`src/rtl/planning_controller.sv`:
```
// Shadow-tracking planner for the robot/obstacle grid plant: mirrors both
// positions cycle-exactly and steers the robot toward the goal cell safely.
module planning_controller #(
    parameter int K          = 3,
    parameter int W          = 4,
    parameter int GOAL_X     = 8,
    parameter int GOAL_Y     = 8,
    parameter int OBS_INIT_X = 2,
    parameter int SAFE_DIST  = 2
) (
    input  logic       clk,
    input  logic       rst,
    input  logic       move_obs1_up,
    input  logic       move_obs1_down,
    input  logic       move_obs1_left,
    input  logic       move_obs1_right,
    input  logic       _rt_robot,
    input  logic       error,
    output logic       move_robot,
    output logic       controllable_up,
    output logic       controllable_down,
    output logic       controllable_left,
    output logic       controllable_right,
    output logic       at_goal,
    output logic       stuck,
    output logic [2:0] state
);

    typedef enum logic [2:0] {
        S_INIT = 3'd0,
        S_PLAN = 3'd1,
        S_DONE = 3'd2,
        S_HALT = 3'd3
    } state_e;

    localparam int           GMAX   = 3 * K - 1;
    localparam logic [W-1:0] GMAX_W = W'(3 * K - 1);
    localparam logic [W-1:0] ONE    = W'(1);
    localparam logic [W-1:0] OBS_X0 = W'(OBS_INIT_X);

    state_e       state_q, state_d;
    logic [W-1:0] rx_q, rx_d, ry_q, ry_d;
    logic [W-1:0] ox_q, ox_d, oy_q, oy_d;

    // Direction codes: 0 down, 1 up, 2 left, 3 right
    function automatic logic safe_f(input logic [1:0] d, input int rx,
                                    input int ry, input int ox, input int oy);
        int nx, ny, ax, ay;
        nx = rx;
        ny = ry;
        case (d)
            2'd0:    ny = ry - 1;
            2'd1:    ny = ry + 1;
            2'd2:    nx = rx - 1;
            default: nx = rx + 1;
        endcase
        ax = (nx > ox) ? nx - ox : ox - nx;
        ay = (ny > oy) ? ny - oy : oy - ny;
        return (nx >= 0) && (nx <= GMAX) && (ny >= 0) && (ny <= GMAX) &&
               ((ax >= SAFE_DIST) || (ay >= SAFE_DIST));
    endfunction

    int         dx, dy, adx, ady;
    logic       goal_hit, found;
    logic [1:0] dir, xdir, ydir;
    logic [1:0] cand   [6];
    logic       cand_v [6];

    always_comb begin
        dx       = GOAL_X - int'(rx_q);
        dy       = GOAL_Y - int'(ry_q);
        adx      = (dx < 0) ? -dx : dx;
        ady      = (dy < 0) ? -dy : dy;
        goal_hit = (dx == 0) && (dy == 0);
        xdir     = (dx > 0) ? 2'd3 : 2'd2;
        ydir     = (dy > 0) ? 2'd1 : 2'd0;
        cand[0]   = (adx >= ady) ? xdir : ydir;
        cand_v[0] = 1'b1;
        cand[1]   = (adx >= ady) ? ydir : xdir;
        cand_v[1] = (adx >= ady) ? (dy != 0) : (dx != 0);
        cand[2]   = 2'd0;
        cand[3]   = 2'd1;
        cand[4]   = 2'd2;
        cand[5]   = 2'd3;
        cand_v[2] = 1'b1;
        cand_v[3] = 1'b1;
        cand_v[4] = 1'b1;
        cand_v[5] = 1'b1;
        found = 1'b0;
        dir   = 2'd0;
        for (int i = 0; i < 6; i++) begin
            if (!found && cand_v[i] &&
                safe_f(cand[i], int'(rx_q), int'(ry_q), int'(ox_q), int'(oy_q))) begin
                found = 1'b1;
                dir   = cand[i];
            end
        end
    end

    always_comb begin
        state_d            = state_q;
        move_robot         = 1'b0;
        controllable_up    = 1'b0;
        controllable_down  = 1'b0;
        controllable_left  = 1'b0;
        controllable_right = 1'b0;
        at_goal            = 1'b0;
        stuck              = 1'b0;
        state              = state_q;
        unique case (state_q)
            S_INIT: state_d = S_PLAN;
            S_PLAN: begin
                if (goal_hit) begin
                    at_goal = 1'b1;
                    state_d = S_DONE;
                end else if (found) begin
                    move_robot         = 1'b1;
                    controllable_down  = (dir == 2'd0);
                    controllable_up    = (dir == 2'd1);
                    controllable_left  = (dir == 2'd2);
                    controllable_right = (dir == 2'd3);
                end else begin
                    stuck = 1'b1;
                end
                if (error) state_d = S_HALT;
            end
            S_DONE: begin
                at_goal = goal_hit;
                if (!goal_hit) state_d = S_PLAN;
                if (error) state_d = S_HALT;
            end
            S_HALT: state_d = S_HALT;
            default: state_d = S_INIT;
        endcase
    end

    always_comb begin
        rx_d = rx_q;
        ry_d = ry_q;
        ox_d = ox_q;
        oy_d = oy_q;
        if (state_q == S_INIT) ox_d = OBS_X0;
        // Obstacle mirrors the plant's clamping; up beats down, left beats right
        if (state_q == S_PLAN || state_q == S_DONE) begin
            if (move_obs1_up && oy_q < GMAX_W) oy_d = oy_q + ONE;
            else if (move_obs1_down && oy_q != '0) oy_d = oy_q - ONE;
            if (move_obs1_left && ox_q != '0) ox_d = ox_q - ONE;
            else if (move_obs1_right && ox_q < GMAX_W) ox_d = ox_q + ONE;
        end
        if (_rt_robot) begin
            if (controllable_up && ry_q < GMAX_W) ry_d = ry_q + ONE;
            if (controllable_down && ry_q != '0) ry_d = ry_q - ONE;
            if (controllable_left && rx_q != '0) rx_d = rx_q - ONE;
            if (controllable_right && rx_q < GMAX_W) rx_d = rx_q + ONE;
        end
    end

    always_ff @(posedge clk) begin
        if (rst) begin
            state_q <= S_INIT;
            rx_q    <= '0;
            ry_q    <= '0;
            ox_q    <= '0;
            oy_q    <= '0;
        end else begin
            state_q <= state_d;
            rx_q    <= rx_d;
            ry_q    <= ry_d;
            ox_q    <= ox_d;
            oy_q    <= oy_d;
        end
    end

endmodule
```
`config.mk`:
```
export PLATFORM = asap7
export DESIGN_NAME = planning_controller
export DESIGN_NICKNAME = d
export VERILOG_FILES = /design/src/rtl/planning_controller.sv
export SDC_FILE = /design/constraint.sdc
export NUM_CORES = 1
export LEC_CHECK = 0
export BUFFER_PORTS_ARGS = -buffer_cell BUFx2_ASAP7_75t_R
export CORE_MARGIN = 2
export CORE_UTILIZATION = 25
export CORNER = WC
export DETAILED_ROUTE_END_ITERATION = 12
export REMOVE_ABC_BUFFERS = 1
export SYNTH_ARGS = -nofsm -noshare
export SYNTH_HDL_FRONTEND = slang
export SYNTH_SLANG_ARGS = --single-unit
```
`constraint.sdc`:
```
# times in ps, capacitances in fF
create_clock -name clk -period 1670 [get_ports clk]
set_input_delay 501 -clock clk [delete_from_list [all_inputs] [get_ports clk]]
set_output_delay 501 -clock clk [all_outputs]
set_load 5 [all_outputs]
```
* Yosys cells after proc, flatten, opt, wreduce, memory -nomap -nowiden
Index checks and enable logic that the tools add are counted.
** Word-level totals
- Register bits :: 19
- Input bits :: 8
- Output and inout port bits :: 10
- Logic and storage cells :: 236
** Cells by class
- Add/subtract/negate cells :: 36
- $lt $le $gt $ge :: 47
- Equality and inequality tests :: 12
- Muxes and demuxes :: 68
- Reduce and logical (&&, ||, !) cells :: 68
** Operators by type and width (count)
- 32-bit two-way mux :: 12
- 32-bit by 3-bit >= comparator with 1-bit output, second input constant :: 10
- 32-bit case mux with 2 select lines :: 4
- 32-bit by 1-bit >= comparator with 1-bit output, second input constant :: 4
- 32-bit by 5-bit greater-than comparator with 1-bit output :: 4
- 32-bit by 5-bit <= comparator with 1-bit output, second input constant :: 4
- 32-bit by 5-bit subtractor with 32-bit output :: 4
- 5-bit by 32-bit subtractor with 32-bit output :: 4
- 32-bit logical NOT :: 2
- 5-bit negation with 32-bit output :: 2
- 32-bit nonzero test :: 2
- 4-bit two-way mux :: 10
- 1-bit logical AND :: 35
- 32-bit >= comparator :: 1
- 1-bit two-way mux :: 28
- 5-bit by 5-bit subtractor with 6-bit output :: 4
- 5-bit by 1-bit >= comparator with 1-bit output, second input constant :: 4
- 4-bit by 4-bit subtractor with 5-bit output :: 4
- 4-bit by 1-bit adder with 4-bit output, second input constant :: 4
- 4-bit < comparator, second input constant :: 4
- 2-bit two-way mux :: 8
- 4-bit nonzero test :: 4
- 4-bit by 1-bit subtractor with 4-bit output, second input constant :: 4
- 3-bit two-way mux :: 4
- 27 further kinds :: 65

* Logic depth before layout (Yosys ltp)
Gate-level depths: netlist (run 1).
- Word-level depth :: 37
- Gate-level depth with buffers :: 27
- Depth with buffers taken out :: 23

* Worst setup path before layout (run 1)
Ideal clock, no wire load.
- Kind :: register -> output
- Start point :: reg rx_q[0]
- End point :: out controllable_right
- Arrival time :: 1007.7 ps
- Required time :: 1169.0 ps
- Slack :: 161.3 ps
- Stages on the path, launching flop included :: 23
- Buffers on the path :: 3
- Path through :: DFFHQNx1 BUFx12f AND2x4 OR3x1 AND2x2 AO221x1 AND2x2 BUFx3 XNOR2x2 OR2x2 FAx1 AND2x2 OA211x2 AO211x2 AO21x1 AO32x1 XNOR2x2 AO31x2 AND5x1 AOI211x1 OR3x1 BUFx3 INVx3
** On the way
- Cells in the longest elaborated chain, start to end :: 34
- Elaborated cells on any way between the ends :: 128
- Those cells by class :: add/sub (18); order compare (30); eq/ne (5); mux (31); reduce/logical (44)
** Ends and longest elaborated chain
- start, declared :: RTL line 42 : logic [W-1:0] rx_q, rx_d, ry_q, ry_d;
- start signal, assigned :: RTL line 167 : rx_q <= rx_d;
- 4-bit by 4-bit subtractor with 5-bit output :: RTL line 70 : dx = GOAL_X - int'(rx_q);
- 5-bit negation with 32-bit output or 5-bit by 1-bit < comparator with 1-bit output (tied branches) :: RTL line 72 : adx = (dx < 0) ? -dx : dx;
- 32-bit two-way mux :: RTL line 72
- 32-bit >= comparator :: RTL line 77, 79, 80
- 2-bit two-way mux :: RTL line 77 : cand[0] = (adx >= ady) ? xdir : ydir;
- 2-bit by 1-bit equality test with 1-bit output or 2-bit logical NOT (tied branches) :: RTL line 51 : case (d)
- 2-bit OR reduction (no line)
- 32-bit case mux with 2 select lines :: RTL line 51
- [18 not listed]
- 1-bit two-way mux :: RTL line 92 : if (!found && cand_v[i] &&
- 1-bit logical NOT :: RTL line 92
- 1-bit logical AND :: RTL line 92
- 2-bit two-way mux :: RTL line 92
- 2-bit equality test :: RTL line 121 : controllable_right = (dir == 2'd3);
- 1-bit two-way mux :: RTL line 116 : end else if (found) begin
- 1-bit two-way mux * :: RTL line 113 : if (goal_hit) begin
- 1-bit two-way mux * :: RTL line 110 : unique case (state_q)
- end, declared :: RTL line 23 : output logic controllable_right,
Every way passes the cells marked *; elsewhere a longest branch is shown, timed or not.

* Final worst setup path (run 1)
- Start point :: reg ry_q[3]
- End point :: out controllable_left
** On the way
- Cells in the longest elaborated chain, start to end :: 34
- Elaborated cells on any way between the ends :: 126
- Those cells by class :: add/sub (18); order compare (30); eq/ne (5); mux (31); reduce/logical (42)
** Ends and longest elaborated chain
- start, declared :: RTL line 42
- start signal, assigned :: RTL line 168 : ry_q <= ry_d;
- 4-bit by 4-bit subtractor with 5-bit output :: RTL line 71 : dy = GOAL_Y - int'(ry_q);
- 5-bit negation with 32-bit output or 5-bit by 1-bit < comparator with 1-bit output (tied branches) :: RTL line 73 : ady = (dy < 0) ? -dy : dy;
- 32-bit two-way mux :: RTL line 73
- 32-bit >= comparator :: RTL line 77, 79, 80
- 2-bit two-way mux :: RTL line 77
- 2-bit by 1-bit equality test with 1-bit output or 2-bit logical NOT (tied branches) :: RTL line 51
- 2-bit OR reduction (no line)
- 32-bit case mux with 2 select lines :: RTL line 51
- [18 not listed]
- 1-bit two-way mux :: RTL line 92
- 1-bit logical NOT :: RTL line 92
- 1-bit logical AND :: RTL line 92
- 2-bit two-way mux :: RTL line 92
- 2-bit equality test :: RTL line 120 : controllable_left = (dir == 2'd2);
- 1-bit two-way mux :: RTL line 116
- 1-bit two-way mux * :: RTL line 113
- 1-bit two-way mux * :: RTL line 110
- end, declared :: RTL line 22 : output logic controllable_left,
Marks and branches as above.

==> flow_metrics.env, run 1 <==
export IMPL_drt_total_wl_mm=1.561
export IMPL_drtIter0Drc=186
export IMPL_remaining_drc_errors=0
export IMPL_die_width_um=20.08
export IMPL_clock_skew_ps=3.423
export IMPL_antenna_cells=0
export IMPL_cp_end_kind="primary output"
export IMPL_critPathLaunchType="register"
export IMPL_seqCellArea_um2=5.293
export IMPL_grt_use_total_pct=4.454
export IMPL_placementRows=58
export IMPL_setup_slack_ps=22.14
export IMPL_wire_per_inst_um=2.236
export IMPL_worstHoldPathType="register to register"
export IMPL_final_area_um2=69.01
export IMPL_io_pins=18
export IMPL_fin_nets=607
export IMPL_cts_sinks=18
export IMPL_max_cap_violations=0
export IMPL_arrival_ps=1147
export IMPL_power_leakage_nw=858.9
export IMPL_vias_per_cell=7.546
export IMPL_clk_pin_slew_ps=35
export IMPL_ir_worst_vdd_uv=2164
export IMPL_cts_buffers=3
export IMPL_core_um2=250.3
export IMPL_worst_slew_pin_slew_ps=207.5
export IMPL_gp_congestion=0.5890
export IMPL_fin_util_pct=27.57
export IMPL_synth_seq_area_share_pct=8.119
export IMPL_yosysWarnings=1
export IMPL_cts_root_buffer="BUFx4"
export IMPL_cp_max_fo=13
export IMPL_grt_ovfl_total=0
export IMPL_syn_area_per_cell_um2=0.1150
export IMPL_insertion_delay_ps=76
export IMPL_crit_type="register to primary output"
export IMPL_max_stage_delay_ps=105
export IMPL_ctsHoldBuffers=0
export IMPL_grt_max_degree=21
export IMPL_hold_violations=0
export IMPL_fin_crit_ps=1648
export IMPL_crit_buf_inv=4
export IMPL_dpl_cell_area_um2=66.73
export IMPL_drt_first_pass_iters=4
export IMPL_dp_cells=675
export IMPL_dp_slack_ps=34.87
export IMPL_grt_pass1_vias=4564
export IMPL_mostFrequentLayoutCells="BUFx2, INVx1, AND2x2, AO21x1, XNOR2x2"
export IMPL_ys_seq_elements=18
export IMPL_dieArea_um2=403.2
export IMPL_area_delta_synth_final_pct=6.743
export IMPL_syn_instance_count=562
export IMPL_synth_async_reset_ratio_pct=0
export IMPL_multiInputGateArea_um2=52.56
export IMPL_clockBufferDepth=2
export IMPL_status="finished, final reports clean"
export IMPL_critical_path_top_delay_family="simple AND/OR/NAND/NOR gates"
export IMPL_die_h_um=20.08
export IMPL_final_cells=698
export IMPL_ant_nets=0
export IMPL_hpwl_mm=1.238
export IMPL_fmax_mhz=606.8
export IMPL_final_common_cell="BUFx2"
export IMPL_cellPowerDensity_mw_per_mm2=4431
export IMPL_crit_path_top_delay_cell="DFFHQNx1"
export IMPL_finalMaxSlewViolations=0
export IMPL_ys_flop_type="DFFHQNx1"
export IMPL_final_setup_viol_count=0
export IMPL_htree_levels=1
export IMPL_grt_pass1_wl_mm=2.400
export IMPL_cts_tree="built"
export IMPL_n_fill_cell=1126
export IMPL_crit_required_ps=1169
export IMPL_via_count=5267
export IMPL_port_buffers=16
export IMPL_relSlewSlack_pct=35.17
export IMPL_drive_gt1_share_pct=45.70
export IMPL_finalCritPeriodShare_pct=98.67
export IMPL_syn_area_um2=64.65
export IMPL_cp_cell_sequence="BUFx6f > XNOR2x2 > NOR2x1 > OR3x1 > AO221x1 > AND2x4 > XNOR2x2 > OR2x2 > FAx1 > BUFx3 > AND4x1 > AO21x1 > OA33x2 > OR4x1 > AO22x1 > OR3x1 > AO32x1 > AOI211x1 > BUFx3 > AND2x2 > BUFx2"
export IMPL_start_util_pct=25.83
export IMPL_synth_cell_type_count=55
## Yosys cell counts (2+ instances only)
| master | number | share of area, % |
|---|---|---|
| INVx1 | 51 | 3.5 |
| AND2x2 | 41 | 5.5 |
| AO21x1 | 39 | 5.3 |
| XNOR2x2 | 38 | 9.4 |
| NAND2x1 | 32 | 4.3 |
| OA21x2 | 30 | 4.7 |
| OR3x1 | 28 | 3.8 |
| BUFx2 | 27 | 3.0 |
| OA211x2 | 21 | 3.8 |
| AND3x1 | 20 | 2.7 |
| NOR2x1 | 19 | 2.6 |
| DFFHQNx1 | 18 | 8.1 |
| OAI21x1 | 16 | 2.9 |
| FAx1 | 15 | 4.7 |
| MAJx2 | 13 | 2.6 |
| OR2x2 | 13 | 1.8 |
| AO221x1 | 12 | 2.7 |
| AOI21x1 | 12 | 2.2 |
| AND4x1 | 11 | 1.7 |
| AO32x1 | 10 | 1.8 |
| OR4x1 | 8 | 1.3 |
| AOI211x1 | 7 | 1.9 |
| BUFx3 | 7 | 0.95 |
| BUFx6f | 6 | 1.4 |
| OA31x2 | 6 | 2.0 |
| XOR2x2 | 6 | 1.5 |
| AO22x1 | 5 | 1.0 |
| AO211x2 | 4 | 1.4 |
| NAND3x1 | 4 | 0.99 |
| OA22x2 | 4 | 0.90 |
| AND5x1 | 3 | 0.54 |
| AOI221x1 | 3 | 0.95 |
| BUFx4f | 3 | 0.54 |
| AND2x4 | 2 | 0.45 |
| AND4x2 | 2 | 0.36 |
| AO31x2 | 2 | 0.72 |
| BUFx12f | 2 | 0.81 |
| INVx2 | 2 | 0.18 |
| INVx3 | 2 | 0.23 |
| OAI22x1 | 2 | 0.45 |
| OR5x1 | 2 | 0.36 |
## flip-flops by register name, indices dropped and copies added (netlist names)
name / cells
rx_q: 4
state: 2
ry_q: 4
ox_q: 4
oy_q: 4
## tightest hold or removal path, delay by kind of cell, from the launching register on
family,cells,cell delay [ps]
buffers and inverters,1,12
AOI/OAI and AO/OA,2,67
DFF,1,105
## where the power goes
part | switching, W | leakage, nW | internal (W) | total (W)
Sequential | 0.00000280 | 49.8 | 0.0000130 | 0.0000159
Clock | 0.00000355 | 4.95 | 0.00000255 | 0.00000611
Combinational | 0.000147 | 804 | 0.000136 | 0.000284
## layer usage
layer  vias to the layer above  routed length [µm]  GRT usage, %
M2                        2932                 638         11.45
M3                         307                 750         8.801
M7                           -                   0             0
M5                           0                  20        0.5973
M6                           0                   0             0
M1                        2011                   -             -
M4                          17                 151        0.6010
## cell families after synthesis
logic type	Yosys count	share of synthesized area, %
adder cells (fa/ha/maj)	28	7.375
AND/OR/NAND/NOR	190	28.24
XOR/XNOR	45	11.19
flip-flops	18	8.119
other	1	0.06766
AO/OA/AOI/OAI	179	34.28
buffers and inverters	101	10.74
## metrics by stage
step | TNS (ps) | hold WS [ps] | power, W
after floorplan | -276.0 | 145.8 | 0.0002529
after global placement | 0 | 157.3 | 0.0002869
after detailed placement | 0 | 157.3 | 0.0002865
after CTS | 0 | 158.9 | 0.0002987
after global routing | -1.811 | 168.1 | 0.0003191
final | 0 | 160.0 | 0.0003058
## path summary, 6_finish.rpt
path	from	to	slack [ps]	cells past startpoint
min reg2reg	state[1]$_SDFFE_PP0P_	ox_q[1]$_SDFF_PP0_	160	3
min	state[1]$_SDFFE_PP0P_	ox_q[1]$_SDFF_PP0_	160	3
max reg2reg	ry_q[3]$_SDFFE_PP0P_	rx_q[3]$_SDFFE_PP0P_	407	25
max	ry_q[3]$_SDFFE_PP0P_	controllable_left	22	21
## what timing repair did
action	CTS	global route
hold endpoints to repair	0	0
pin swaps	1	6
setup buffers	7	13
endpoints found under the setup margin	4	4
resized for setup	2	16
## final cells by class
| cell class | instances | area share [%] |
|---|---|---|
| Multi-Input combinational cell | 442 | 76.17 |
| Sequential cell | 18 | 7.670 |
| Timing Repair Buffer | 63 | 7.057 |
| Tap cell | 116 | 4.902 |
| Inverter | 55 | 3.697 |
| Clock buffer | 3 | 0.4437 |
| Tie cell | 1 | 0.06338 |
Note: power is estimated with default switching activity, not from simulation.
==> run 2, diff against run 1 <==
- GPL_TIMING_DRIVEN: default -> 0
- PLACE_DENSITY: default -> 0.51
==> flow_metrics.env, run 2 (synthesized netlist as in run 1, its figures left out) <==
export IMPL_grt_max_degree=21
export IMPL_status="finished, final reports clean"
export IMPL_worstHoldPathType="register to register"
export IMPL_relSlewSlack_pct=10.09
export IMPL_regToRegSetupSlack_ps=412
export IMPL_cts_tree="built"
export IMPL_final_setup_viol_count=0
export IMPL_finalMaxSlewViolations=0
export IMPL_clk_pin_slew_ps=31
export IMPL_die_h_um=20.08
export IMPL_fin_crit_ps=1638
export IMPL_grt_pass1_wl_mm=2.565
export IMPL_cts_sinks=18
export IMPL_remaining_drc_errors=0
export IMPL_htree_levels=1
export IMPL_cp_cell_sequence="BUFx6f > AND2x4 > OA21x2 > OR2x2 > AO221x2 > AND2x4 > XNOR2x2 > OR2x2 > FAx1 > AND2x2 > OA211x2 > AO211x2 > AO21x1 > AO32x1 > XNOR2x2 > AO31x2 > AND5x1 > AOI211x1 > OR3x1 > INVx3 > BUFx2"
export IMPL_ir_worst_vdd_uv=2870
export IMPL_final_common_cell="BUFx2"
export IMPL_crit_type="register to primary output"
export IMPL_crit_path_top_delay_cell="DFFHQNx2"
export IMPL_cts_root_buffer="BUFx4"
export IMPL_cellPowerDensity_mw_per_mm2=4465
export IMPL_cp_max_fo=10
export IMPL_grt_pass1_vias=4885
export IMPL_antenna_cells=0
export IMPL_dieArea_um2=403.2
export IMPL_arrival_ps=1137
export IMPL_finalCritPeriodShare_pct=98.10
export IMPL_wire_per_inst_um=2.392
export IMPL_drt_first_pass_iters=4
export IMPL_n_fill_cell=1145
export IMPL_min_to="ry_q[2]$_SDFFE_PP0P_"
export IMPL_grt_use_total_pct=4.728
export IMPL_dpl_cell_area_um2=64.75
export IMPL_mostFrequentLayoutCells="BUFx2, INVx1, AO21x1, AND2x2, XNOR2x2"
export IMPL_crit_required_ps=1169
export IMPL_port_buffers=16
export IMPL_drive_gt1_share_pct=47.34
export IMPL_drtIter0Drc=194
export IMPL_start_util_pct=25.83
export IMPL_core_um2=250.3
export IMPL_dp_slack_ps=-308.3
export IMPL_io_pins=18
export IMPL_ctsHoldBuffers=0
export IMPL_clockBufferDepth=2
export IMPL_placementRows=58
export IMPL_ant_nets=0
export IMPL_die_width_um=20.08
export IMPL_via_count=5450
export IMPL_insertion_delay_ps=73
export IMPL_max_cap_violations=0
export IMPL_r2r_cells=25
export IMPL_r2r_start="ry_q[0]$_SDFFE_PP0P_"
export IMPL_drt_total_wl_mm=1.672
export IMPL_critical_path_top_delay_family="compound AO/OA/AOI/OAI gates"
export IMPL_gp_congestion=0.5661
export IMPL_max_stage_delay_ps=107
export IMPL_power_leakage_nw=877.9
export IMPL_area_delta_synth_final_pct=7.916
export IMPL_fmax_mhz=610.4
export IMPL_setup_slack_ps=31.71
export IMPL_min_path_cells=3
export IMPL_clock_skew_ps=3.869
export IMPL_fin_nets=608
export IMPL_hold_slack_ps=155.6
export IMPL_hpwl_mm=1.199
export IMPL_hold_violations=0
export IMPL_worst_slew_pin_slew_ps=287.7
export IMPL_cts_buffers=3
export IMPL_crit_buf_inv=3
export IMPL_grt_ovfl_total=0
export IMPL_vias_per_cell=7.797
export IMPL_critPathLaunchType="register"
export IMPL_r2r_end="rx_q[3]$_SDFFE_PP0P_"
export IMPL_min_delay_start="ry_q[2]$_SDFFE_PP0P_"
export IMPL_final_area_um2=69.77
export IMPL_cp_end_kind="primary output"
## run 2: cell types whose count changed in the layout (fill, tap and decap cells not counted), sizes merged
| cell | previous run | this run |
|---|---|---|
| BUF | 66 | 67 |
## run 2: per-layer routing
layer / up-vias / track usage (%) / wire length, µm
M1: 2012 / - / -
M6: 0 / 0 / 0
M2: 3143 / 12.28 / 732
M5: 0 / 0.4407 / 12
M3: 283 / 9.527 / 809
M7: - / 0 / 0
M4: 12 / 0.4388 / 118
## run 2: worst min-delay path: cells and delay by family, from the launching register on
kind / cells / cell delay, ps
AND/OR/NAND/NOR: 1 / 24
flip-flops: 1 / 100
AO/OA/AOI/OAI: 1 / 13
buffers and inverters: 1 / 44
## run 2: how the worst max path moves through the flow
stage,depth (start not counted),end,from,slack [ps]
floorplan,19,controllable_right,rx_q[1]$_SDFFE_PP0P_,-84
global placement,20,controllable_right,rx_q[1]$_SDFFE_PP0P_,-292
detailed placement,20,controllable_right,rx_q[1]$_SDFFE_PP0P_,-308
CTS,21,controllable_right,rx_q[1]$_SDFFE_PP0P_,5
global route,21,controllable_down,ry_q[0]$_SDFFE_PP0P_,-2
finish,21,controllable_right,ry_q[0]$_SDFFE_PP0P_,32
## run 2: final cells by class
class | instances | area, µm² | area share (%)
clock buffers | 3 | 0.3062 | 0.4389
inverters | 55 | 2.639 | 3.783
multi-input cells | 442 | 52.56 | 75.34
flip-flops and latches | 18 | 5.365 | 7.691
well taps | 116 | 3.383 | 4.848
tie cells | 1 | 0.04374 | 0.06270
repair buffers | 64 | 5.468 | 7.837
## run 2: what timing repair did
item	CTS	global route
pin swaps	2	5
resized for setup	18	10
endpoints found under the hold margin	0	0
endpoints found under the setup margin	6	4
setup buffers	38	10
## run 2: where the power goes
part,internal (W),switching (W),total [W],leakage (nW)
Combinational,0.000140,0.000148,0.000288,821
Clock,0.00000255,0.00000304,0.00000559,4.95
Sequential,0.0000133,0.00000443,0.0000177,52.2
## run 2: through the flow
step / instances / total power [W] / TNS (ps) / util, %
6_report: 699 / 0.0003115 / 0 / 27.87
5_1_grt: 699 / 0.0003237 / -1.946 / 27.87
4_1_cts: 689 / 0.0003035 / 0 / 27.43
3_5_place_dp: 648 / 0.0002837 / -1365 / 25.87
3_3_place_gp: 648 / 0.0002814 / -1274 / 25.87
2_1_floorplan: 516 / 0.0002529 / -276.0 / -
